$ cat src/rtl/sort_pkg.sv
// Shared constants and state encoding for the sorting controller.
package sort_pkg;
  localparam int DATA_W = 4;
  localparam int SWAP_W = 6;

  typedef enum logic [1:0] {
    LOAD  = 2'd0,
    SORT  = 2'd1,
    DRAIN = 2'd2
  } state_t;
endpackage

$ cat src/rtl/FourBitComp.sv
// Unsigned 4-bit magnitude comparator: exactly one of l (a<b), e (a==b), m (a>b) is high.
module FourBitComp (
  input  logic [3:0] a,
  input  logic [3:0] b,
  output logic       l,
  output logic       e,
  output logic       m
);
  assign l = (a < b);
  assign e = (a == b);
  assign m = (a > b);
endmodule

$ cat src/rtl/four_bit_sort_ctrl.sv
// Block sorter: loads N values, bubble-sorts them with one shared comparator
// on a fixed (N-1)^2-cycle schedule, then streams them out ascending.
module four_bit_sort_ctrl
  import sort_pkg::*;
#(
  parameter int N = 4
) (
  input  logic              clk,
  input  logic              rst,
  input  logic              in_valid,
  input  logic [DATA_W-1:0] in_data,
  output logic              in_ready,
  output logic              out_valid,
  output logic [DATA_W-1:0] out_data,
  input  logic              out_ready,
  output logic              busy,
  output logic [SWAP_W-1:0] swap_count
);
  localparam int IDX_W = $clog2(N);
  localparam logic [IDX_W-1:0] LAST_IDX = IDX_W'(N - 1);
  localparam logic [IDX_W-1:0] CMP_LAST = IDX_W'(N - 2);

  state_t state_reg, state_next;

  logic [DATA_W-1:0] sort_buf [N];
  logic [IDX_W-1:0]  wr_idx_reg, rd_idx_reg, idx_reg, pass_reg;
  logic [IDX_W-1:0]  idx_hi;
  logic [SWAP_W-1:0] swap_count_reg;

  logic [DATA_W-1:0] cmp_a, cmp_b;
  logic cmp_l, cmp_e, cmp_m;
  logic accept, xfer, do_swap;
  logic load_done, sort_done, drain_done;

  assign idx_hi = idx_reg + IDX_W'(1);
  assign cmp_a  = sort_buf[idx_reg];
  assign cmp_b  = sort_buf[idx_hi];

  FourBitComp u_comp (
    .a (cmp_a),
    .b (cmp_b),
    .l (cmp_l),
    .e (cmp_e),
    .m (cmp_m)
  );

  assign accept     = (state_reg == LOAD) && in_valid;
  assign xfer       = (state_reg == DRAIN) && out_ready;
  // Equal or smaller pairs never move, which keeps the sort stable.
  assign do_swap    = (state_reg == SORT) && cmp_m && !cmp_e && !cmp_l;
  assign load_done  = accept && (wr_idx_reg == LAST_IDX);
  assign sort_done  = (state_reg == SORT) && (idx_reg == CMP_LAST) && (pass_reg == CMP_LAST);
  assign drain_done = xfer && (rd_idx_reg == LAST_IDX);

  always_ff @(posedge clk) begin
    if (rst) state_reg <= LOAD;
    else     state_reg <= state_next;
  end

  always_comb begin
    state_next = state_reg;
    case (state_reg)
      LOAD:    if (load_done)  state_next = SORT;
      SORT:    if (sort_done)  state_next = DRAIN;
      DRAIN:   if (drain_done) state_next = LOAD;
      default: state_next = LOAD;
    endcase
  end

  always_ff @(posedge clk) begin
    if (rst) begin
      wr_idx_reg     <= '0;
      rd_idx_reg     <= '0;
      idx_reg        <= '0;
      pass_reg       <= '0;
      swap_count_reg <= '0;
    end else begin
      if (accept) wr_idx_reg <= load_done ? '0 : wr_idx_reg + IDX_W'(1);
      if (xfer)   rd_idx_reg <= drain_done ? '0 : rd_idx_reg + IDX_W'(1);
      if (load_done) begin
        idx_reg        <= '0;
        pass_reg       <= '0;
        swap_count_reg <= '0;
      end else if (state_reg == SORT) begin
        if (do_swap) swap_count_reg <= swap_count_reg + SWAP_W'(1);
        if (idx_reg == CMP_LAST) begin
          idx_reg  <= '0;
          pass_reg <= sort_done ? '0 : pass_reg + IDX_W'(1);
        end else begin
          idx_reg <= idx_hi;
        end
      end
    end
  end

  // Each entry has its own write port: load, or either side of a swap.
  generate
    for (genvar gi = 0; gi < N; gi++) begin : g_entry
      always_ff @(posedge clk) begin
        if (rst)                                          sort_buf[gi] <= '0;
        else if (accept && wr_idx_reg == IDX_W'(gi))      sort_buf[gi] <= in_data;
        else if (do_swap && idx_reg == IDX_W'(gi))        sort_buf[gi] <= cmp_b;
        else if (do_swap && idx_hi == IDX_W'(gi))         sort_buf[gi] <= cmp_a;
      end
    end
  endgenerate

  assign in_ready   = (state_reg == LOAD);
  assign out_valid  = (state_reg == DRAIN);
  assign busy       = (state_reg == SORT) || (state_reg == DRAIN);
  assign out_data   = (state_reg == DRAIN) ? sort_buf[rd_idx_reg] : '0;
  assign swap_count = swap_count_reg;
endmodule

$ cat config.mk
export PLATFORM = ihp-sg13g2
export DESIGN_NAME = four_bit_sort_ctrl
export DESIGN_NICKNAME = d
export VERILOG_FILES = /design/src/rtl/sort_pkg.sv /design/src/rtl/FourBitComp.sv /design/src/rtl/four_bit_sort_ctrl.sv
export SDC_FILE = /design/constraint.sdc
export NUM_CORES = 1
export LEC_CHECK = 0
export BUFFER_PORTS_ARGS = -buffer_cell sg13g2_buf_2
export CAP_MARGIN = 20
export CORE_MARGIN = 18
export CORE_UTILIZATION = 55
export DETAILED_ROUTE_END_ITERATION = 7
export PLACE_DENSITY = 0.75
export SLEW_MARGIN = 20
export SYNTH_ARGS = -nofsm -noshare
export SYNTH_HDL_FRONTEND = slang
export SYNTH_SLANG_ARGS = --single-unit
$ cat constraint.sdc
create_clock -name clk -period 4.22 [get_ports clk]
set_input_delay 0.844 -clock clk [delete_from_list [all_inputs] [get_ports clk]]
set_output_delay 0.844 -clock clk [all_outputs]
set_load 0.01 [all_outputs]
==> impl_results.md, run 1 <==
* Hold endpoint: pass_reg[0]
* Buffers on Ports at 20
* Core area at 0.007804 mm²
* Synthesized area at 0.004483 mm²
* GRT Total Usage at 0.08259
* Non-filler cells, final at 344
* Htree depth at 3
* CTS tree: done
* Worst setup EP type: flop
* Netlist cell types at 33
* Vias in the first global route at 2159
* RSZ-0062 raised after global routing: no
* Setup Fix Bufs, Post-CTS at 0
* Max-cap violations at 0
* First drt pass iteration count at 4
* Post-synthesis register bit count at 36
* Setup crit start kind: flop
* Worst hold start: pass_reg[0]
* Maximum root-to-sink buffer count at 2
* Root Buffer: buf_4
* Fmax at 0.4577 GHz
* Placed cell count at 331
* CP Class: flop to flop
* Hold WC Path Type: flop to flop
* Via Count at 2233
* Final setup fails at 0
* Hold path cells at 2
* Tmin final at 2.185 ns
* IR drop worst, VDD at 0.001150 V
* DR iter-0 viols at 190
* Cell row count at 23
* Final GP Congestion at 0.6110
* Clk sinks at 36
* Layout net count at 350
* Status: finished, final reports clean
* CP Cell Sequence: buf_1 -> mux4_1 -> buf_1 -> inv_1 -> a221oi_1 -> o21ai_1 -> nand2b_2 -> o21ai_1 -> mux2_1
* # Taps at 0
* R2R depth at 9
* Drt drc at 0
* Post-DRT Antenna Nets at 0
* Post-Layout Inst Area at 0.005035 mm²
* Total of warnings raised by yosys at 1
* Setup TNS Final at 0 ns
* Post-DP HPWL at 6969 µm
* Worst Tran Pin Value at 0.4046 ns
* Critical path data required time at 4.33 ns
* Clock Latency Late Sink at 0.22 ns
* LEAKAGE at 189.4 nW
* Hold Fails Final Rpt at 0
* Max-fanout violation count at 0
* Die Area at 0.01595 mm²
* Slew margin rel. at 0.8386
* Worst-path clk slew at 0.04 ns
* Starting density of the core at 0.5745
* First-pass GRT wire length at 14250 µm
* Die Ht at 126.3 µm
* Area delta synth->final at 12.30%
* Worst R2R Setup Slack at 2.04 ns
* FF-to-FF End: sort_buf[1][1]
* Hold buffer count at CTS at 0
* Fin crit share at 0.5178
* Fraction of layout cells with a size suffix above 1 at 0.1017
* Sequential fraction of the synthesis area at 0.3934
* Average size of a mapped cell at 16.30 µm²
* Grt ovf at 0
* Routed WL per cell at 26.17 µm
* Max stage delay on crit path at 0.31 ns
* Mapped Cells at 275
* Largest net degree at the start of global routing at 9
* Crit path DAT at 2.29 ns
* Total CTS buffers at 9
* Initial antenna violation count at 0
* Via density at 6.491
* Leading area contributor after synthesis: dfrbpq_1
* Ports at 21
* Slew Viols, Final at 0
* Slowest CP cell: mux4_1
* Fill count at 419
* Top cells by area, synth: dfrbpq_1, mux4_1, mux2_1, nor2_1, o21ai_1
* Final WL at 9002 µm
* Crit path max fanout at 7
* Top-area cell type share of the netlist area at 0.3934
* Max Clock Skew at 0.006519 ns
* Die Wd at 126.3 µm
* # diodes at 0
* Worst r2r src: idx_reg[1]
* Post-CTS sizing at 0
* Area after DPL at 0.004883 mm²
* P per Cell Area at 142.3 mW/mm²
-- critical path, delay by kind of cell (launching register included) --
family	cells	cell delay [ns]
simple gates	1	0.15
compound gates	3	0.75
buf+inv	3	0.39
mux	2	0.54
flops	1	0.25
-- routing by layer --
metal / up-vias / global-route usage / wire length (µm)
Metal1: 1128 / - / -
Metal2: 989 / 0.2285 / 4495
Metal3: 110 / 0.1137 / 3635
Metal5: - / 0 / 60
Metal4: 6 / 0.003618 / 810
-- cells by family after synthesis --
logic type	share of synthesized area
multiplexers	0.1506
buffers and inverters	0.04330
AND/OR/NAND/NOR	0.2720
other	0.001619
XOR/XNOR	0.02914
flip-flops	0.3934
AO/OA/AOI/OAI	0.1100
-- how the worst max path moves through the flow --
stage,startpoint,endpoint,depth (start not counted)
finish,idx_reg[1],sort_buf[1][1],9
global route,idx_reg[1],sort_buf[1][0],8
CTS,idx_reg[1],sort_buf[1][1],8
detailed placement,rst,sort_buf[0][2],8
global placement,rst,sort_buf[0][2],8
floorplan,rst,sort_buf[2][2],3
-- layout make-up --
type,instances,area (µm²),area share
tie cells,36,261.3,0.05189
multi-input cells,214,2518,0.5002
inverters,13,70.76,0.01405
clock inverters,4,21.77,0.004324
repair buffers,32,268.5,0.05333
flip-flops and latches,36,1764,0.3503
clock buffers,9,130.6,0.02595
-- cells in the final DEF (no fill, tap or decap), drive strengths merged --
master,instances
nor3,6
inv,17
nor4,9
o21ai,19
mux2,12
tiehi,36
buf,41
nand3b,3
or2,4
nand4,6
nor2,29
nand2b,15
nand3,17
mux4,12
a21oi,13
and3,1
a221oi,5
xor2,2
nor2b,10
dfrbpq,36
nand2,20
a22oi,5
and2,10
a21o,6
xnor2,7
or3,1
and4,2
-- cell usage after synthesis --
cell	n
o21ai_1	19
a22oi_1	5
nor2b_2	2
nand2b_1	14
buf_4	1
nand3_1	17
xnor2_1	7
nor2b_1	8
and3_1	1
nor4_2	3
buf_8	2
nor3_1	6
a21oi_1	13
inv_1	13
nand2_1	20
and2_1	10
nor4_1	6
or3_1	1
mux2_1	12
nand2b_2	1
a21o_1	6
buf_2	2
xor2_1	2
dfrbpq_1	36
mux4_1	12
tiehi	1
or2_1	4
and4_1	2
buf_1	6
a221oi_1	5
nor2_1	29
nand4_1	6
nand3b_1	3
-- where the power goes --
group	internal [mW]	switching [mW]
registers	0.472	0.00654
logic	0.0268	0.0460
clock network	0.0810	0.0838
-- through the flow --
step,hold slack [ns],power [mW],util,setup slack [ns]
after floorplan,0.2969,0.5349,-,2.393
after detailed placement,0.3209,0.5556,0.6257,2.034
after CTS,0.3325,0.7210,0.6452,2.096
final,0.3344,0.7164,0.6452,2.035
after global placement,0.3205,0.5530,0.6257,2.037
after global routing,0.3514,0.7463,0.6452,1.907
Power figures use the tool's default switching activity.
==> inputs of run 2 (changes only) <==
--- a/config.mk
+++ b/config.mk
@@ -10,7 +10,7 @@
 export CORE_MARGIN = 18
 export CORE_UTILIZATION = 55
 export DETAILED_ROUTE_END_ITERATION = 7
-export PLACE_DENSITY = 0.75
+export PLACE_DENSITY = 0.78
 export SLEW_MARGIN = 20
 export SYNTH_ARGS = -nofsm -noshare
 export SYNTH_HDL_FRONTEND = slang
==> constraint.sdc (replaced) <==
create_clock -name clk -period 1.8 [get_ports clk]
set_input_delay 0.36 -clock clk [delete_from_list [all_inputs] [get_ports clk]]
set_output_delay 0.36 -clock clk [all_outputs]
set_load 0.01 [all_outputs]
==> run 2 against run 1 <==
  * Setup slack lost 2.0 ns
  * First-iteration DRC count shrank 5.8%
  * Final cell count grew 8.4%
  * Non-clock buffer count grew 29
  * Critical path depth shrank 1
  * Clock power grew 130%
  * Global-route usage is essentially flat
  * Routed wire length grew 3.0%
==> impl_results.md, run 2 (synthesized netlist as in run 1, its figures left out) <==
* Status: finished, final reports clean (unchanged)
* Max-cap violations at 0 (unchanged)
* Clock Latency Late Sink at 0.23 ns (was 0.22 ns)
* Fmax at 0.5756 GHz (was 0.4577 GHz)
* Slowest CP cell: mux4_1 (unchanged)
* WL Metal2 at 4936 µm (was 4495 µm)
* Grt ovf at 0 (unchanged)
* Clk sinks at 36 (unchanged)
* Starting density of the core at 0.5745 (unchanged)
* Max stage delay on crit path at 0.30 ns (was 0.31 ns)
* Area delta synth->final at 17.73% (was 12.30%)
* R2R depth at 8 (was 9)
* Worst-path clk slew at 0.04 ns (about the same)
* Final WL at 9268 µm (was 9002 µm)
* Via Count at 2311 (was 2233)
* Fraction of layout cells with a size suffix above 1 at 0.1206 (was 0.1017)
* Hold WC Path Type: input pin to flop (was flop to flop)
* Critical path buffers and inverters at 1 (was 3)
* Commonest cells after routing, fill and taps aside: tiehi, buf_1, dfrbpq_1, nor2_1, buf_2 (was dfrbpq_1, tiehi, nor2_1, nand2_1, buf_2)
* Setup TNS Final at 0 ns (unchanged)
* CP top delay family: compound AO/OA/AOI/OAI gates (unchanged)
* Largest net degree at the start of global routing at 9 (unchanged)
* FF-to-FF End: sort_buf[0][2] (was sort_buf[1][1])
* Via density at 6.196 (was 6.491)
* Post-Layout Inst Area at 0.005278 mm² (was 0.005035 mm²)
* Max Clock Skew at 0.005997 ns (was 0.006519 ns)
* Final GP Congestion at 0.5428 (was 0.6110)
* Setup crit start kind: flop (unchanged)
* IR drop worst, VDD at 0.004315 V (was 0.001150 V)
* Crit path DAT at 1.84 ns (was 2.29 ns)
* Htree depth at 3 (unchanged)
* Hold Fails Final Rpt at 0 (unchanged)
* Die Ht at 126.3 µm (unchanged)
* Ports at 21 (unchanged)
* Metal3 wire len at 3784 µm (was 3635 µm)
* Routed WL per cell at 24.85 µm (was 26.17 µm)
* Tmin final at 1.737 ns (was 2.185 ns)
* Hold buffer count at CTS at 0 (unchanged)
* GRT Total Usage at 0.08285 (was 0.08259)
* Slew Viols, Final at 0 (unchanged)
* Placed cell count at 355 (was 331)
* Worst R2R Setup Slack at 0.06 ns (was 2.04 ns)
* Critical path data required time at 1.90 ns (was 4.33 ns)
* Metal4 wire length at 529 µm (was 810 µm)
* Final setup fails at 0 (unchanged)
* Die Wd at 126.3 µm (unchanged)
* RSZ-0062 raised after global routing: yes (was no)
* First drt pass iteration count at 4 (unchanged)
* Fin crit share at 0.9651 (was 0.5178)
* Worst Tran Pin Value at 0.3704 ns (was 0.4046 ns)
* Total CTS buffers at 9 (unchanged)
* Initial antenna violation count at 0 (unchanged)
* Crit path max fanout at 4 (was 7)
* Max-fanout violation count at 0 (unchanged)
* CTS tree: done (unchanged)
* Worst setup path end: sort_buf[0][2] (was sort_buf[1][1])
* Hold path cells at 2 (unchanged)
* CP Class: flop to flop (unchanged)
* Vias in the first global route at 2261 (was 2159)
* Layout net count at 379 (was 350)
* Non-filler cells, final at 373 (was 344)
* Post-DRT Antenna Nets at 0 (unchanged)
* Post-DP HPWL at 7393 µm (was 6969 µm)
* Drt drc at 0 (unchanged)
* # diodes at 0 (unchanged)
* Buffers on Ports at 20 (unchanged)
* DR iter-0 viols at 179 (was 190)
* Root Buffer: buf_4 (unchanged)
* # Taps at 0 (unchanged)
* Most common cell after layout, fill and taps aside: tiehi
* Cell row count at 23 (unchanged)
* Critical path depth at 8 (was 9)
* Worst setup EP type: flop (unchanged)
* P per Cell Area at 321.2 mW/mm² (was 142.3 mW/mm²)
* Maximum root-to-sink buffer count at 2 (unchanged)
* Hold Slack at 0.3259 ns (was 0.3344 ns)
* Core area at 0.007804 mm² (unchanged)
* Slew margin rel. at 0.8523 (was 0.8386)
* Die Area at 0.01595 mm² (unchanged)
* CP Cell Sequence: mux4_1 -> nand2b_1 -> a221oi_1 -> o21ai_1 -> buf_1 -> a21o_1 -> a221oi_1 -> o21ai_1 (was buf_1 -> mux4_1 -> buf_1 -> inv_1 -> a221oi_1 -> o21ai_1 -> nand2b_2 -> o21ai_1 -> mux2_1)
* First-pass GRT wire length at 14570 µm (was 14250 µm)
* LEAKAGE at 174.9 nW (was 189.4 nW)
* Area after DPL at 0.005069 mm² (was 0.004883 mm²)
run 2: worst reg2reg max path: cells and delay by family, from the launching register on:
| family | cells | stage delay, ns |
|---|---|---|
| DFF | 1 | 0.26 |
| muxes | 1 | 0.30 |
| buffers and inverters | 1 | 0.13 |
| and+or+nand+nor | 1 | 0.14 |
| AOI/OAI and AO/OA | 5 | 0.79 |
run 2: timing repair:
action,CTS,global route
pin swaps,1,3
gates resized for setup,0,4
setup buffers,1,4
setup endpoints to repair,5,14
run 2: worst min path at each step:
stage,end,from,slack [ns]
after floorplan,sort_buf[0][3],sort_buf[0][3],0.30
after global placement,swap_count[1],swap_count[1],0.32
after detailed placement,pass_reg[0],pass_reg[0],0.33
after CTS,wr_idx_reg[0],rst,0.31
after global routing,wr_idx_reg[0],rst,0.32
final,wr_idx_reg[0],rst,0.33
run 2: report_power, final:
group	internal, mW	switching [mW]
Clock	0.190	0.188
Sequential	1.11	0.0154
Combinational	0.0798	0.115
run 2: area by class of cell:
cell class | instances | area (µm²)
clock inverters | 4 | 21.77
repair buffers | 61 | 495.3
fillers | 411 | 2526
clock buffers | 9 | 130.6
flip-flops and latches | 36 | 1767
multi-input cells | 214 | 2531
inverters | 13 | 70.76
tie cells | 36 | 261.3
run 2: per-stage QoR:
stage,utilization,power [mW],setup slack (ns)
detailed placement,0.6496,1.321,-0.01744
CTS,0.6701,1.698,0.01365
floorplan,-,1.254,0.1744
global placement,0.6496,1.315,0.05052
global route,0.6764,1.760,-0.03129
finish,0.6764,1.695,0.06282
run 2: layer usage:
| metal | share of wire | GRT usage | vias up |
|---|---|---|---|
| Metal4 | 0.057 | 0.003618 | 2 |
| Metal2 | 0.53 | 0.2216 | 1033 |
| Metal1 | - | - | 1183 |
| Metal5 | 0.0019 | 0 | - |
| Metal3 | 0.41 | 0.1198 | 93 |
==> inputs of run 3 (changes only) <==
--- a/config.mk
+++ b/config.mk
@@ -7,6 +7,7 @@
 export LEC_CHECK = 0
 export BUFFER_PORTS_ARGS = -buffer_cell sg13g2_buf_2
 export CAP_MARGIN = 20
+export CORE_ASPECT_RATIO = 0.9
 export CORE_MARGIN = 18
 export CORE_UTILIZATION = 55
 export DETAILED_ROUTE_END_ITERATION = 7
==> run 3 against run 2 <==
  * Via count grew 1.2%
  * Setup slack is essentially flat
  * Critical path depth grew 2
  * Clock power grew 3%
  * Non-clock buffer count grew 13
  * Cell area grew 1.4%
  * Maximum frequency is essentially flat
==> impl_results.md, run 3 (synthesized netlist as in run 1, its figures left out) <==
* Die Area at 0.01596 mm² (was 0.01595 mm²)
* Fin crit share at 0.9650 (was 0.9651)
* Buffers on Ports at 20 (unchanged)
* Area delta synth->final at 19.38% (was 17.73%)
* Final Worst Setup Slack at 0.06306 ns (was 0.06282 ns)
* Routed WL per cell at 24.34 µm (was 24.85 µm)
* Setup crit start kind: flop (unchanged)
* Critical path data required time at 1.90 ns (about the same)
* Fraction of layout cells with a size suffix above 1 at 0.1088 (was 0.1206)
* Vias in the first global route at 2289 (was 2261)
* Root Buffer: buf_4 (unchanged)
* Most common cell after layout, fill and taps aside: buf_1 (was tiehi)
* Status: finished, final reports clean (unchanged)
* Slew margin rel. at 0.8902 (was 0.8523)
* Post-DRT Antenna Nets at 0 (unchanged)
* Max-cap violations at 0 (unchanged)
* First drt pass iteration count at 4 (unchanged)
* Pre-CTS WS at -0.01926 ns (was -0.01744 ns)
* Worst-path clk slew at 0.05 ns (was 0.04 ns)
* LEAKAGE at 179.5 nW (was 174.9 nW)
* Core area at 0.007864 mm² (was 0.007804 mm²)
* Worst Tran Pin Value at 0.2753 ns (was 0.3704 ns)
* DR iter-0 viols at 179 (unchanged)
* Hold buffer count at CTS at 0 (unchanged)
* # Taps at 0 (unchanged)
* Hold WC Path Type: input pin to flop (unchanged)
* Non-filler cells, final at 386 (was 373)
* Clock network fraction of total power at 0.226 (was 0.223)
* Combinational power share at 0.120 (was 0.115)
* Final Util at 0.6807 (was 0.6764)
* Crit path max fanout at 4 (unchanged)
* Area after DPL at 0.005086 mm² (was 0.005069 mm²)
* Grt ovf at 0 (unchanged)
* Final setup fails at 0 (unchanged)
* Via Count at 2339 (was 2311)
* IR drop worst, VDD at 0.002598 V (was 0.004315 V)
* Post-DP HPWL at 7235 µm (was 7393 µm)
* Largest net degree at the start of global routing at 9 (unchanged)
* Net Switching at 334.6 µW (was 318.2 µW)
* Maximum root-to-sink buffer count at 2 (unchanged)
* Die Ht at 121.7 µm (was 126.3 µm)
* CTS tree: done (unchanged)
* Ports at 21 (unchanged)
* Clock Latency Late Sink at 0.23 ns (about the same)
* Crit path DAT at 1.84 ns (about the same)
* Tmin final at 1.737 ns (about the same)
* GRT Total Usage at 0.08305 (was 0.08285)
* Htree depth at 3 (unchanged)
* Sequential Power Share at 0.653 (was 0.662)
* First-pass GRT wire length at 14600 µm (was 14570 µm)
* Worst setup EP type: flop (unchanged)
* Layout net count at 392 (was 379)
* Fmax at 0.5757 GHz (was 0.5756 GHz)
* Die Wd at 131.2 µm (was 126.3 µm)
* CP Class: flop to flop (unchanged)
* Hold Fails Final Rpt at 0 (unchanged)
* Final GP Congestion at 0.5060 (was 0.5428)
* Total CTS buffers at 9 (unchanged)
* Initial antenna violation count at 0 (unchanged)
* Starting density of the core at 0.5701 (was 0.5745)
* P per Cell Area at 321.0 mW/mm² (was 321.2 mW/mm²)
* Post-Layout Inst Area at 0.005352 mm² (was 0.005278 mm²)
* # diodes at 0 (unchanged)
* Max Clock Skew at 0.01231 ns (was 0.005997 ns)
* Slew Viols, Final at 0 (unchanged)
* Commonest cells after routing, fill and taps aside: buf_1, tiehi, dfrbpq_1, nor2_1, buf_2 (was tiehi, buf_1, dfrbpq_1, nor2_1, buf_2)
* Switching Fraction at 0.1948 (was 0.1877)
* Via density at 6.060 (was 6.196)
* Placed cell count at 359 (was 355)
* Clk sinks at 36 (unchanged)
* Max-fanout violation count at 0 (unchanged)
* Cell row count at 22 (was 23)
* Int Pwr at 1.383 mW (was 1.377 mW)
* Drt drc at 0 (unchanged)
* Final WL at 9396 µm (was 9268 µm)
==> run 3: power groups by stage <==
stage	Sequential [mW]	Combinational, mW	Clock, mW
after floorplan	1.13	0.125	0
after global placement	1.14	0.184	0
after detailed placement	1.14	0.186	0
after CTS	1.12	0.193	0.395
after global routing	1.12	0.225	0.428
final	1.12	0.206	0.389
==> run 3: through the flow <==
stage          power [mW]  hold WS (ns)  TNS [ns]
5_1_grt             1.776        0.3049  -0.03707
6_report            1.718        0.3210         0
3_3_place_gp        1.319        0.3218         0
4_1_cts             1.710        0.3102         0
3_5_place_dp        1.321        0.3195  -0.06887
2_1_floorplan       1.254        0.2969         0
==> run 3: routing by layer <==
metal   up-vias  global-route usage  routed length, µm
Metal5        -                   0                  0
Metal4        0                   0                526
Metal3       91              0.1300               4264
Metal2     1036              0.2154               4605
Metal1     1212                   -                  -
==> run 3: final timing paths <==
| kind | depth (start not counted) | start | endpoint | slack (ns) |
|---|---|---|---|---|
| worst min register to register | 2 | sort_buf[0][3] | sort_buf[0][3] | 0.34 |
| worst max register to register | 10 | flop | sort_buf[1][3] | 0.06 |
| worst min-delay path | 2 | rst | state_reg[0] | 0.32 |
| worst max-delay path | 10 | flop | sort_buf[1][3] | 0.06 |
==> run 3: area by class of cell <==
cell class	count	area [µm²]
multi-input cells	214	2518
fillers	398	2511
flip-flops and latches	36	1767
repair buffers	74	580.6
tie cells	36	261.3
clock buffers	9	130.6
inverters	13	72.58
clock inverters	4	21.77
==> run 3: worst max-delay path: stages (launching register included) <==
cell and delay [ns]:
dfrbpq_2 0.24, mux4_1 0.31, nand2b_1 0.12, a221oi_1 0.22, buf_1 0.13, o21ai_1 0.11
buf_2 0.12, buf_1 0.09, nand3_1 0.05, nand2b_1 0.10, mux2_1 0.13
==> run 3: repair_timing <==
action / 4_1_cts / 5_1_grt
pin swaps: 4 / 5
endpoints found under the setup margin: 7 / 18
setup buffers: 5 / 9
gates resized for setup: 0 / 4
